### src/rtl/uart_pkg.sv
// Shared constants and FSM encoding for the UART transmit arbiter.
package uart_pkg;

    localparam int UART_NUM_REQ_DEF      = 4;
    localparam int UART_PAYLOAD_BITS_DEF = 8;

    typedef enum logic [1:0] {
        IDLE    = 2'd0,
        SEND    = 2'd1,
        WAIT_HI = 2'd2,
        WAIT_LO = 2'd3
    } arb_state_t;

endpackage

### src/rtl/uart_rr_pick.sv
// Round-robin winner selection: search starts one past the last grant and wraps.
module uart_rr_pick
    import uart_pkg::*;
#(
    parameter int NUM_REQ = UART_NUM_REQ_DEF
) (
    input  logic [NUM_REQ-1:0]         req,
    input  logic [$clog2(NUM_REQ)-1:0] last_grant,
    output logic [NUM_REQ-1:0]         grant,
    output logic                       valid
);

    localparam int ID_W = $clog2(NUM_REQ);

    logic [ID_W-1:0] idx;
    logic            found;

    always_comb begin
        // NOTE: every output of a combinational block gets a default first; a path that skips an assignment infers a latch.
        grant = '0;
        found = 1'b0;
        idx   = '0;
        for (int i = 1; i <= NUM_REQ; i++) begin
            idx = ID_W'((int'(last_grant) + i) % NUM_REQ);
            if (!found && req[idx]) begin
                grant[idx] = 1'b1;
                found      = 1'b1;
            end
        end
    end

    assign valid = found;

endmodule

### src/rtl/uart_tx_arbiter.sv
// Round-robin arbiter sharing one UART transmitter among NUM_REQ requesters.
// Optional message lock (a requester keeps the grant until req_last) enabled by UART_ARB_LOCK_EN.
module uart_tx_arbiter
    import uart_pkg::*;
#(
    parameter int NUM_REQ      = UART_NUM_REQ_DEF,
    parameter int PAYLOAD_BITS = UART_PAYLOAD_BITS_DEF
) (
    input  logic                            clk,
    input  logic                            resetn,
    input  logic [NUM_REQ-1:0]              req_valid,
    input  logic [NUM_REQ*PAYLOAD_BITS-1:0] req_data,
    input  logic [NUM_REQ-1:0]              req_last,
    output logic [NUM_REQ-1:0]              req_ready,
    output logic                            uart_tx_en,
    output logic [PAYLOAD_BITS-1:0]         uart_tx_data,
    input  logic                            uart_tx_busy,
    output logic [$clog2(NUM_REQ)-1:0]      grant_id,
    output logic                            arb_busy
);

    localparam int ID_W = $clog2(NUM_REQ);

    arb_state_t          state;
    logic [NUM_REQ-1:0]  eligible;
    logic [NUM_REQ-1:0]  win_onehot;
    logic                win_valid;
    logic                accept;
    logic [ID_W-1:0]     win_id;

`ifdef UART_ARB_LOCK_EN
    // While a message is open only its owner (the last grantee) may compete.
    logic lock_q;

    always_comb begin
        eligible = req_valid;
        if (lock_q) eligible = req_valid & (NUM_REQ'(1) << grant_id);
    end
`else
    logic unused_last;

    assign eligible    = req_valid;
    assign unused_last = ^req_last;
`endif

    uart_rr_pick #(
        .NUM_REQ (NUM_REQ)
    ) u_pick (
        .req        (eligible),
        .last_grant (grant_id),
        .grant      (win_onehot),
        .valid      (win_valid)
    );

    // Acceptance is combinational so req_ready lands in the same cycle the request is seen.
    assign accept    = resetn && (state == IDLE) && !uart_tx_busy && win_valid;
    assign req_ready = accept ? win_onehot : {NUM_REQ{1'b0}};

    always_comb begin
        win_id = '0;
        for (int i = 0; i < NUM_REQ; i++) begin
            if (win_onehot[i]) win_id = ID_W'(i);
        end
    end

    always_ff @(posedge clk or negedge resetn) begin
        if (!resetn) begin
            state        <= IDLE;
            uart_tx_en   <= 1'b0;
            uart_tx_data <= '0;
            grant_id     <= ID_W'(NUM_REQ - 1);
            arb_busy     <= 1'b0;
`ifdef UART_ARB_LOCK_EN
            lock_q       <= 1'b0;
`endif
        end else begin
            // NOTE: sequential state uses non-blocking assignments so every register samples pre-edge values.
            uart_tx_en <= 1'b0;
            case (state)
                IDLE: begin
                    if (accept) begin
                        state        <= SEND;
                        uart_tx_en   <= 1'b1;
                        uart_tx_data <= req_data[win_id*PAYLOAD_BITS +: PAYLOAD_BITS];
                        grant_id     <= win_id;
                        arb_busy     <= 1'b1;
`ifdef UART_ARB_LOCK_EN
                        lock_q       <= !req_last[win_id];
`endif
                    end
                end
                SEND:    state <= WAIT_HI;
                WAIT_HI: if (uart_tx_busy) state <= WAIT_LO;
                WAIT_LO: begin
                    if (!uart_tx_busy) begin
                        state    <= IDLE;
                        arb_busy <= 1'b0;
                    end
                end
                default: state <= IDLE;
            endcase
        end
    end

endmodule

### config.mk
export PLATFORM = asap7
export DESIGN_NAME = uart_tx_arbiter
export DESIGN_NICKNAME = d
export VERILOG_FILES = /design/src/rtl/uart_pkg.sv /design/src/rtl/uart_rr_pick.sv /design/src/rtl/uart_tx_arbiter.sv
export SDC_FILE = /design/constraint.sdc
export NUM_CORES = 1
export LEC_CHECK = 0
export ABC_AREA = 1
export BUFFER_PORTS_ARGS = -buffer_cell BUFx2_ASAP7_75t_R
export CORE_AREA = 1 1 7.8 8
export CORNER = TC
export DETAILED_ROUTE_END_ITERATION = 7
export DIE_AREA = 0 0 8.8 9
export GPL_TIMING_DRIVEN = 0
export PLACE_DENSITY = 0.85
export SLEW_MARGIN = 15
export SYNTH_ARGS = -nofsm -noshare
export SYNTH_HDL_FRONTEND = slang
export SYNTH_SLANG_ARGS = --single-unit
### constraint.sdc
# times in ps, capacitances in fF
create_clock -name clk -period 533 [get_ports clk]
set_input_delay 0 -clock clk [delete_from_list [all_inputs] [get_ports clk]]
set_output_delay 0 -clock clk [all_outputs]
set_load 2 [all_outputs]
Word-level counts from Yosys, hierarchy flattened

Index checks and enable logic that the tools add are counted.

Input bits: 43
Output and inout bits: 16
Register bits after elaboration: 14
Word-level logic and storage cells: 83

Equal/unequal tests: 6
Bitwise operators: 3
$lt $le $gt $ge: 8
Reductions and logical operators: 19
Shifts and indexed selects: 1
Muxes and demuxes: 37
$add $sub $neg: 4

Operators by type and width:

| operator                                                              | number |
|---|---|
| 32-bit by 6-bit variable part select with 8-bit output                | 1 |
| 4-bit 2-to-1 mux                                                      | 5 |
| 1-bit 2-to-1 mux                                                      | 17 |
| 2-bit by 3-bit < comparator with 1-bit output, second input constant  | 4 |
| 4-bit bitwise OR                                                      | 3 |
| 1-bit logical AND                                                     | 10 |
| 2-bit 2-to-1 mux                                                      | 5 |
| 1-bit binary-select mux with 2-bit select                             | 4 |
| 1-bit demux with 2-bit select                                         | 4 |
| 2-bit by 1-bit >= comparator with 1-bit output, second input constant | 4 |
| 2-bit one-hot mux with 4 select lines                                 | 1 |
| 2-bit inequality test, second input constant                          | 3 |
| 3-bit AND reduction                                                   | 2 |
| 2-bit by 1-bit adder with 2-bit output, second input constant         | 2 |
| 2-bit adder, second input constant                                    | 2 |
| 2-bit equality test, second input constant                            | 2 |
| 1-bit zero test                                                       | 4 |
| 2-bit by 1-bit equality test with 1-bit output, second input constant | 1 |
| 2-bit zero test                                                       | 1 |
| 1-bit one-hot mux with 2 select lines                                 | 1 |
| 2-bit AND reduction                                                   | 1 |
| 2-bit nonzero test                                                    | 1 |

Depth between registers and ports, before layout

Gate-level depths: netlist of run 1.

Depth in word-level cells: 17
Depth in mapped cells: 15
Gate-level depth less buffers: 14

By module

Synthesis of run 1 repeated with hierarchy kept, for this count alone.

Cell total of the unflattened synthesis: 182
Area, all modules: 22.453 um^2

Modules (own cells, without submodules):

| module          | cells each | instances | sequential area each (um^2) | area an instance (um^2) |
|---|---|---|---|---|
| uart_tx_arbiter | 124        | 1         | 5.307                       | 15.805 |
| uart_rr_pick    | 58         | 1         | 0.000                       | 6.648 |

Least setup slack after synthesis of run 1

Ideal clock, no wire load.

Path type: reg2reg
Start point: reg grant_id[1]
End point: reg uart_tx_data[4]
Stages on the path, launching flop included: 15
Setup slack: 176.2 ps
Data required time: 511.7 ps
Period minus slack after synthesis: 356.8 ps
Buffers on the path: 2
Setup time: 21.3 ps
Arrival time: 335.5 ps
Cells stage by stage: DFFASRHQNx1 BUFx12f NOR2x2 NAND2x2 NAND2x2 NOR2x2 NAND2x2 NOR2x2 NAND3x1 NAND2x2 INVx4 BUFx12f AO21x1 NAND3x1 NAND2x2

Word-level cells in the longest chain between the ends: 17
Elaborated cells between the ends (all ways): 55
Those cells by class: add/sub (4); order compare (8); shift (1); mux (27); bitwise (3); reduce/logical (12)

RTL lines:

| what                                                                                                   | line                  | RTL |
|---|---|---|
| start, declared                                                                                        | uart_tx_arbiter.sv:18 | `output logic [$clog2(NUM_REQ)-1:0] grant_id,` |
| start signal, assigned                                                                                 | uart_tx_arbiter.sv:71 | `grant_id <= ID_W'(NUM_REQ - 1);` |
| start signal, assigned                                                                                 | uart_tx_arbiter.sv:85 | `grant_id <= win_id;` |
| parallel branches: the longest is 17 deep, another holds 2-bit by 3-bit < comparator with 1-bit output | -                     |  |
| end signal, assigned                                                                                   | uart_tx_arbiter.sv:84 | `uart_tx_data <= req_data[win_id*PAYLOAD_BITS +: PAYLOAD_BITS];` |
| end, declared                                                                                          | uart_tx_arbiter.sv:16 | `output logic [PAYLOAD_BITS-1:0] uart_tx_data,` |

Parallel ways; which one is timed is not known. The select of a mux whose other input is x is not followed.
A chain may end at the register's enable or synchronous reset.

Worst setup path after layout of run 1

Ends and elaborated chain as after synthesis.

==> results of run 1 <==
## per-stage QoR
| stage | hold WS [ps] | std cells |
|---|---|---|
| floorplan | -26.7 | 218 |
| global placement | 8.75 | 322 |
| detailed placement | 8.99 | 322 |
| CTS | 6.13 | 352 |
| global route | 6.06 | 352 |
| finish | 5.19 | 352 |
## cell type report
type / count / area (um^2) / area share [%]
flip-flops and latches: 14 / 5.31 / 15.9
multi-input cells: 140 / 16.2 / 48.6
clock buffers: 4 / 0.394 / 1.18
well taps: 50 / 1.46 / 4.38
tie cells: 14 / 0.612 / 1.84
plain buffers: 9 / 1.50 / 4.51
repair buffers: 80 / 5.83 / 17.5
inverters: 41 / 2.01 / 6.04
## metal layers
layer	part of all wire (%)	up-vias	GRT usage, %
M5	5.8	0	3.15
M7	0	-	0
M6	0	0	0
M3	51	104	16.6
M1	-	820	-
M4	10	29	2.92
M2	32	994	16.8
## repair_timing
item	CTS	global route
setup buffers	0	0
endpoints found under the hold margin	24	0
resized for setup	0	0
hold buffers	26	0
## path summary, 6_finish.rpt
path / slack [ps] / to / startpoint / cells past startpoint
max in group asynchronous: 483 / grant_id[0] / resetn / 4
hold / removal: 5 / uart_tx_data[0] / resetn / 4
setup / recovery: 124 / uart_tx_data[4] / grant_id[1] / 16
hold reg to reg: 60 / state[0] / state[1] / 1
min in group clk: 11 / uart_tx_data[7] / req_data[15] / 5
setup reg to reg: 124 / uart_tx_data[4] / grant_id[1] / 16
## layout by cell type, fill, tap and decap left out, types with 9 or more instances in the layout
cell,netlist,layout
BUFx2,1,84
NAND2x2,9,9
OAI21x1,15,15
NOR2x2,9,9
NAND2x1,19,19
AOI21x1,17,17
AND2x2,14,14
TIEHIx1,1,14
NAND3x1,16,16
NOR2x1,14,14
INVx1,37,37
DFFASRHQNx1,14,14
## report_power, final
group / total, uW / leakage, uW / switching [uW] / internal (uW)
clock: 22.2 / 0.000443 / 10.2 / 12.0
combinational: 392 / 0.0223 / 229 / 163
sequential: 57.2 / 0.00246 / 8.27 / 48.9
total: 471 / 0.0252 / 247 / 223
## cells by family after synthesis
logic type	Yosys count	synth area share [%]
and+or+nand+nor	92	43.2
buffers and inverters	50	14.0
AOI/OAI and AO/OA	48	21.4
DFF	14	21.2
other	1	0.175
## sequential cells by signal, indices dropped and copies added (netlist names)
signal,count
arb_busy,1
grant_id,2
state,2
uart_tx_data,8
uart_tx_en,1
## tightest hold or removal path: stages
cell and delay, ps:
BUFx2 13, BUFx2 16, BUFx2 17, BUFx2 38
==> results.py, run 1 <==
metrics = {
    "timing": {
        "skew_ps": 3.64,
        "worstMarginPinSlew_ps": 66.1,
        "min_period_ps": 409,
        "fin_crit_sh_pct": 76.8,
        "slew_viol_final": 0,
        "finalSetupViolations": 0,
        "fin_ws_ps": 124,
        "slew-limit-headroom_pct": 79.3,
        "fmax_mhz": 2440,
        "rsz0062_at_grt": "false",
        "hold_violations": 0,
        "setup_tns_ps": 0,
    },
    "pwr": {
        "p_leak_uw": 0.0252,
        "powerDensity_mw_per_mm2": 14100,
        "max-vdd-ir-drop_mv": 3.73,
        "total_power_uw": 471,
    },
    "critical_path": {
        "path_max_fanout": 8,
        "crit_arrival_ps": 438,
        "path_buf_inv": 4,
        "endpoint_kind": "flop",
        "cp_common_cell": "NAND2x2",
        "slowest_delay_ps": 71,
        "crit_family": "simple AND/OR/NAND/NOR gates",
        "crit_required_ps": 562,
        "crit_chain": "BUFx12f, NOR2x2, NAND2x2, NAND2x2, NOR2x2, NAND2x2, NOR2x2, NAND3x1, NAND2x2, INVx4, NAND2x1, OAI21x1, BUFx2, AOI21x1, NAND2x2, BUFx2",
        "path_class": "flop to flop",
        "crit_path_top_delay_cell": "DFFASRHQNx1",
        "critPathLaunchType": "flop",
    },
    "global_routing": {
        "grt_start_max_net_pins": 15,
        "grt_pass1_vias": 2031,
        "groute.usage.overall_pct": 8.11,
        "grt_first_pass_wirelength_um": 841,
        "grt_overflow": 0,
    },
    "synthesis": {
        "yosysMostFrequentCell": "INVx1",
        "syn_avg_cell_area_um2": 0.122,
        "synth_seq_cells": 14,
        "synth_area_leaders": "DFFASRHQNx1 21%, NAND3x1 10%, AOI21x1 7.9%, OAI21x1 7.0%, NAND2x1 6.6%",
        "yosysWarnings": 1,
        "async_flop_share_pct": 100,
        "yosysSeqAreaShare_pct": 21.2,
        "syn_inst": 205,
        "syn_area_um2": 25.0,
        "synthFlopType": "DFFASRHQNx1",
        "synth_cell_types": 27,
        "synth_top_area_share_pct": 21.2,
        "synth_top_area_cell": "DFFASRHQNx1",
        "ys_top_cells_by_count": "37 x INVx1, 19 x NAND2x1, 17 x AOI21x1",
    },
    "hold_path": {
        "hp-class": "input pin to asynchronous set/reset pin",
    },
    "clock_network": {
        "htreeDepth": 1,
        "clkSinkCount": 14,
        "cts_tree": "built",
        "cts_buffer_depth": 2,
        "clk_latency_ps": 43,
        "cts_root_buf": "BUFx2",
        "cts_buffers": 3,
        "path_clk_slew_ps": 27,
    },
    "routing": {
        "m2_length_um": 156,
        "wl_m4_um": 50,
        "wl_um": 482,
        "vias": 1947,
        "ant_nets": 0,
        "drc_errors": 0,
        "wire_per_inst_um": 1.37,
        "viasPerCell": 5.53,
        "drt_pass1_iterations": 3,
        "wl_m3_um": 247,
        "dr.first_iter.drc_count": 16,
    },
    "floorplanning": {
        "coreArea_um2": 45.6,
        "dieWidth_um": 8.80,
        "die_area_um2": 79.2,
        "ios": 59,
        "initial_core_util_pct": 55.0,
        "dieHeight_um": 9,
        "placementRows": 25,
    },
    "cells_and_area": {
        "syn2layout_area_growth_pct": 32.9,
        "nets": 346,
        "nFillCells": 236,
        "fin_util_pct": 73.1,
        "postLayoutCellArea_um2": 33.3,
        "diodes": 0,
        "drive_gt1_share_pct": 45.0,
    },
    "flow_run": {
        "maxCapViolations": 0,
    },
    "placed_design": {
        "port_buffers": 54,
        "dp_slack_ps": 154,
        "dpl_cell_area_um2": 31.0,
        "finalWeightedCongestion": 0.508,
        "hpwl_um": 391,
    },
    "status": {
        "status": "complete, no violations",
    },
}
Note: power is estimated with default switching activity, not from simulation.
==> inputs of run 2 (changes only) <==
--- a/config.mk
+++ b/config.mk
@@ -5,14 +5,14 @@
 export SDC_FILE = /design/constraint.sdc
 export NUM_CORES = 1
 export LEC_CHECK = 0
-export ABC_AREA = 1
+export ABC_AREA = 0
 export BUFFER_PORTS_ARGS = -buffer_cell BUFx2_ASAP7_75t_R
-export CORE_AREA = 1 1 7.8 8
+export CORE_AREA = 1 1 7.3 7.5
 export CORNER = TC
 export DETAILED_ROUTE_END_ITERATION = 7
-export DIE_AREA = 0 0 8.8 9
+export DIE_AREA = 0 0 8.3 8.5
 export GPL_TIMING_DRIVEN = 0
-export PLACE_DENSITY = 0.85
+export PLACE_DENSITY = 0.76
 export SLEW_MARGIN = 15
 export SYNTH_ARGS = -nofsm -noshare
 export SYNTH_HDL_FRONTEND = slang
==> constraint.sdc (replaced) <==
# times in ps, capacitances in fF
create_clock -name clk -period 350 [get_ports clk]
set_input_delay 0 -clock clk [delete_from_list [all_inputs] [get_ports clk]]
set_output_delay 0 -clock clk [all_outputs]
set_load 2 [all_outputs]
==> run 2 against run 1 <==
- die area shrank 11%
- final cell count fell by 26%
- utilization shrank 12 points
- design area down 29%
- routed wire length down 15%
- clock skew down 0.51 ps
- sequential cell count is the same
==> results.py, run 2 <==
metrics = {
    "cells_and_area": {
        "layout_commonest_cell": "BUFx2",
        "nFillCells": 228,
        "fin_util_pct": 60.8,
        "mostFrequentLayoutCells": "70 x BUFx2, 17 x INVx1, 16 x AND2x2, 14 x DFFASRHQNx1, 14 x TIEHIx1",
        "syn2layout_area_growth_pct": 42.1,
        "drive_gt1_share_pct": 60.2,
        "largest_reg_flops": 8,
        "multiInputGateArea_um2": 9.10,
        "diodes": 0,
        "regMostFlops": "uart_tx_data",
        "nets": 261,
        "largestRegisters": "uart_tx_data x8, grant_id x2, state x2",
        "seqCellArea_um2": 5.31,
    },
    "floorplanning": {
        "dieWidth_um": 8.30,
        "coreArea_um2": 38.9,
        "placementRows": 23,
        "dieHeight_um": 8.50,
        "initial_core_util_pct": 42.8,
        "die_area_um2": 70.6,
        "ios": 59,
    },
    "critical_path": {
        "critPathLaunchType": "flop",
        "crit_required_ps": 350,
        "crit_chain": "NAND2x1, OR4x2, BUFx6f, BUFx4f, AOI21x1, OA211x2, BUFx2",
        "r2r_setup_slack_ps": 59,
        "crit_path_top_delay_cell": "DFFASRHQNx1",
        "rr_worst_depth": 8,
        "endpoint_kind": "output pin",
        "path_class": "flop to output pin",
        "crit_family": "buffers and inverters",
        "reg2reg_to": "uart_tx_data[3]",
        "slowest_delay_ps": 71,
        "path_max_fanout": 10,
        "path_buf_inv": 3,
        "crit_arrival_ps": 297,
        "rr_startpoint": "grant_id[1]",
    },
    "clock_network": {
        "cts_buffer_depth": 2,
        "postCtsSetupBuffers": 0,
        "htreeDepth": 1,
        "cts.repair.resized": 0,
        "cts_hold_buffers": 15,
        "path_clk_slew_ps": 23,
        "cts_root_buf": "BUFx2",
        "clkSinkCount": 14,
        "cts_buffers": 3,
        "clk_latency_ps": 42,
        "cts_tree": "built",
    },
    "routing": {
        "ant_nets": 0,
        "dr.first_iter.drc_count": 30,
        "wl_m3_um": 195,
        "drc_errors": 0,
        "top_layer": "M5",
        "wl_m4_um": 41,
        "wire_per_inst_um": 1.56,
        "viasPerCell": 5.92,
        "drt_pass1_iterations": 4,
        "m2_length_um": 131,
        "wl_um": 409,
        "vias": 1552,
    },
    "timing": {
        "skew_ps": 3.13,
        "fmax_mhz": 3370,
        "rsz0062_at_grt": "false",
        "min_period_ps": 297,
        "finalSetupViolations": 0,
        "slew_viol_final": 0,
        "fin_crit_sh_pct": 84.8,
        "setup_tns_ps": 0,
        "hold_violations": 0,
        "slew-limit-headroom_pct": 79.8,
        "worstMarginPinSlew_ps": 64.6,
    },
    "placed_design": {
        "hpwl_um": 322,
        "port_buffers": 52,
        "finalWeightedCongestion": 0.527,
    },
    "pwr": {
        "swShare_pct": 37.0,
        "p_leak_uw": 0.0188,
        "powerDensity_mw_per_mm2": 13500,
        "p_sw_uw": 118,
        "internal_power_uw": 201,
        "p_seq_share_pct": 27.4,
        "max-vdd-ir-drop_mv": 4.00,
        "total_power_uw": 319,
        "p_comb_share_pct": 65.3,
        "power_frac_clock_pct": 7.3,
    },
    "synthesis": {
        "synth_area_leaders": "DFFASRHQNx1 32%, AND2x2 8.4%, OR3x1 5.8%, AO21x1 5.3%, INVx1 4.5%",
        "yosysMostFrequentCell": "INVx1",
        "synth_seq_cells": 14,
        "syn_inst": 133,
        "synthFlopType": "DFFASRHQNx1",
        "syn_avg_cell_area_um2": 0.125,
        "yosysWarnings": 1,
        "synth_top_area_cell": "DFFASRHQNx1",
        "syn_area_um2": 16.7,
        "synth_top_area_share_pct": 31.9,
        "yosysSeqAreaShare_pct": 31.9,
        "synth_cell_types": 30,
        "ys_top_cells_by_count": "17 x INVx1, 16 x AND2x2, 14 x DFFASRHQNx1",
        "async_flop_share_pct": 100,
    },
    "hold_path": {
        "hp-class": "input pin to flop",
        "hp-start": "req_data[28]",
        "hold-path-endpoint": "uart_tx_data[4]",
        "holdPathStages": 3,
    },
    "global_routing": {
        "grt_first_pass_wirelength_um": 648,
        "grt_start_max_net_pins": 15,
        "groute.usage.overall_pct": 7.31,
        "grt_pass1_vias": 1539,
        "grt_overflow": 0,
    },
    "status": {
        "status": "complete, no violations",
    },
    "flow_run": {
        "maxCapViolations": 0,
    },
}
[run 2: cell count changes after synthesis, moves of 7 or more]
cell / before / now
NAND3x1: 16 / 0
INVx1: 37 / 17
NOR3x1: 7 / 0
NAND2x2: 9 / 1
NOR2x2: 9 / 0
AOI21x1: 17 / 1
OR3x1: 2 / 11
NOR2x1: 14 / 4
NAND2x1: 19 / 4
OAI21x1: 15 / 2
OR2x2: 0 / 7
[run 2: power by group through the flow]
stage,combinational [uW],sequential [uW],clock [uW]
2_1_floorplan,154,88.1,0
3_3_place_gp,194,88.8,0
3_5_place_dp,197,89.0,0
4_1_cts,209,87.5,23.4
5_1_grt,218,88.4,24.8
6_report,208,87.3,23.1
[run 2: worst max path at each step]
stage,from,endpoint,slack [ps],depth (start not counted)
finish,state[1],req_ready[0],53,7
global route,state[1],req_ready[0],43,7
CTS,state[1],req_ready[0],53,7
detailed placement,grant_id[1],uart_tx_data[0],76,7
global placement,grant_id[1],uart_tx_data[3],77,7
floorplan,grant_id[1],uart_tx_data[0],86,7
[run 2: logic make-up (layout without fill, tap and decap cells)]
group | Yosys count | in the layout | synth area share (%)
other | 1 | 14 | 0.263
and+or+nand+nor | 55 | 55 | 30.8
AOI/OAI and AO/OA | 35 | 35 | 23.8
buffers and inverters | 28 | 98 | 13.2
DFF | 14 | 14 | 31.9
[run 2: final cells by class]
cell class	count	area share (%)
Tie cell	14	2.59
Inverter	20	4.25
Buffer	8	5.05
Multi-Input combinational cell	90	38.4
Tap cell	46	5.67
Sequential cell	14	22.4
Timing Repair Buffer	67	20.6
Clock buffer	3	0.924
[run 2: worst reg2reg max path, delay by kind of cell (launching register included)]
kind	cells	stage delay [ps]
AOI/OAI and AO/OA	3	93
buffers and inverters	4	83
DFF	1	68
and+or+nand+nor	1	33
[run 2: metrics by stage]
| step | instances | hold slack, ps | area [um^2] | setup slack [ps] |
|---|---|---|---|---|
| 6_report | 262 | 3.11 | 23.7 | 53.1 |
| 3_3_place_gp | 244 | 10.1 | 22.4 | 77.3 |
| 3_5_place_dp | 244 | 10.7 | 22.4 | 76.3 |
| 5_1_grt | 262 | 0.858 | 23.7 | 43.5 |
| 2_1_floorplan | 146 | -26.7 | 17.2 | 85.7 |
| 4_1_cts | 262 | 2.03 | 23.7 | 52.7 |
[run 2: metal layers]
layer	vias to the layer above	global-route usage, %
M1	607	-
M2	801	14.2
M3	105	15.4
M4	39	2.20
M5	0	4.04
M6	0	0
M7	-	0
==> inputs of run 3 (changes only) <==
==> constraint.sdc (replaced) <==
# times in ps, capacitances in fF
create_clock -name clk -period 270 [get_ports clk]
set_input_delay 0 -clock clk [delete_from_list [all_inputs] [get_ports clk]]
set_output_delay 0 -clock clk [all_outputs]
set_load 2 [all_outputs]
==> run 3 against run 2 <==
- global-route usage up 0.22 points
- combinational power grew 33%
- register-to-register slack worse by 57 ps
- total power rose by 31%
- sequential share of layout area is 0.94 points lower
- hold slack worse by 1.1 ps
- first-iteration DRC count rose by 73%
- final cell count increased by 4.2%
- sequential cell count unchanged
- non-clock buffer count is 11 higher
- critical path type is now flop to flop
- largest cell class unchanged
- largest power group unchanged
==> results.py, run 3 (synthesized netlist as in run 2, its figures left out) <==
metrics = {
    "status": {
        "status": "complete, no violations",
    },
    "timing": {
        "fin_crit_sh_pct": 99.3,
        "fmax_mhz": 3730,
        "hold_violations": 0,
        "rsz0062_at_grt": "true",
        "finalSetupViolations": 0,
        "worstMarginPinSlew_ps": 63.9,
        "skew_ps": 3.16,
        "min_period_ps": 268,
        "slew-limit-headroom_pct": 80.0,
        "fin_ws_ps": 1.82,
        "slew_viol_final": 0,
    },
    "floorplanning": {
        "ios": 59,
        "dieWidth_um": 8.30,
        "dieHeight_um": 8.50,
        "coreArea_um2": 38.9,
        "placementRows": 23,
        "die_area_um2": 70.6,
        "initial_core_util_pct": 42.8,
    },
    "critical_path": {
        "critPathLaunchType": "flop",
        "path_class": "flop to flop",
        "crit_required_ps": 295,
        "path_max_fanout": 7,
        "rr_worst_depth": 6,
        "endpoint_kind": "flop",
        "crit_arrival_ps": 293,
    },
    "routing": {
        "drt_pass1_iterations": 3,
        "drc_errors": 0,
        "dr.first_iter.drc_count": 52,
        "wl_m4_um": 37,
        "wire_per_inst_um": 1.59,
        "wl_um": 433,
        "viasPerCell": 5.84,
        "ant_nets": 0,
        "m2_length_um": 144,
        "wl_m3_um": 204,
        "vias": 1593,
        "top_layer": "M5",
    },
    "placed_design": {
        "dp_slack_ps": -3.67,
        "dpl_cell_area_um2": 22.4,
        "port_buffers": 52,
        "finalWeightedCongestion": 0.527,
        "hpwl_um": 322,
    },
    "cells_and_area": {
        "regMostFlops": "uart_tx_data",
        "syn2layout_area_growth_pct": 48.3,
        "postLayoutCellArea_um2": 24.7,
        "largest_reg_flops": 8,
        "fin_util_pct": 63.5,
        "nets": 272,
        "layout_commonest_cell": "BUFx2",
        "mostFrequentLayoutCells": "73 x BUFx2, 17 x INVx1, 16 x AND2x2, 14 x DFFASRHQNx1, 14 x TIEHIx1",
        "nFillCells": 232,
        "diodes": 0,
        "drive_gt1_share_pct": 62.1,
        "largestRegisters": "uart_tx_data x8, grant_id x2, state x2",
    },
    "pwr": {
        "total_power_uw": 419,
        "max-vdd-ir-drop_mv": 5.01,
        "p_leak_uw": 0.0205,
        "powerDensity_mw_per_mm2": 17000,
    },
    "global_routing": {
        "grt_start_max_net_pins": 15,
        "grt_pass1_vias": 1602,
        "groute.usage.overall_pct": 7.53,
        "grt_first_pass_wirelength_um": 669,
        "grt_overflow": 0,
    },
    "hold_path": {
        "hp-class": "input pin to flop",
        "holdPathStages": 3,
    },
    "flow_run": {
        "maxCapViolations": 0,
    },
    "clock_network": {
        "htreeDepth": 1,
        "cts_root_buf": "BUFx2",
        "cts_buffers": 3,
        "clk_latency_ps": 42,
        "path_clk_slew_ps": 25,
        "clkSinkCount": 14,
        "cts_buffer_depth": 2,
        "cts_tree": "built",
    },
}
==> run 3: changes by cell type in the layout (fill, tap and decap cells not counted), sizes merged <==
cell,previous run,this run
BUF,78,89
==> run 3: layout make-up <==
type	instances	area [um^2]	area share [%]
tie cells	14	0.612	2.48
repair buffers	79	6.01	24.3
multi-input cells	90	9.10	36.8
clock buffers	3	0.219	0.885
plain buffers	7	1.11	4.49
inverters	20	1.01	4.07
well taps	46	1.34	5.43
flip-flops and latches	14	5.31	21.5
==> run 3: metrics by stage <==
| step | setup TNS [ps] | hold WS (ps) | std cells |
|---|---|---|---|
| 2_1_floorplan | 0 | -26.7 | 146 |
| 3_3_place_gp | -7.70 | 10.1 | 244 |
| 3_5_place_dp | -14.0 | 10.7 | 244 |
| 4_1_cts | 0 | 1.10 | 269 |
| 5_1_grt | -13.5 | 0.864 | 273 |
| 6_report | 0 | 2.00 | 273 |
==> run 3: metal layers <==
layer	track usage [%]	vias to the layer above
M7	0	-
M6	0	0
M5	4.74	0
M4	2.14	38
M3	15.8	106
M2	14.3	820
M1	-	629
==> run 3: report_power, final <==
group	switching (uW)	total (uW)	leakage, uW	internal [uW]
Sequential	10.6	111	0.00245	101
Combinational	124	277	0.0178	153
Clock	18.8	30.3	0.000205	11.5
Total	154	419	0.0205	266
==> run 3: final timing paths <==
kind                              endpoint  slack (ps)    startpoint
setup / recovery           uart_tx_data[5]           2   grant_id[1]
hold / removal             uart_tx_data[7]           2  req_data[31]
max in group asynchronous      grant_id[0]         218        resetn
hold reg to reg                   arb_busy          70      arb_busy
min in group asynchronous  uart_tx_data[7]           9        resetn
setup reg to reg           uart_tx_data[5]           2   grant_id[1]
==> run 3: critical path: stages (launching register included) <==
cell and delay (ps):
DFFASRHQNx1 63, BUFx12 32, OA211x2 43, OA21x2 37, NAND2x2 21, OR3x1 19, AND4x2 34
==> run 3: timing repair <==
action | CTS | global route
pin swaps | 7 | 13
setup buffers | 4 | 3
setup endpoints to repair | 8 | 8
gates resized for setup | 5 | 2
hold buffers | 18 | 2
endpoints found under the hold margin | 20 | 2
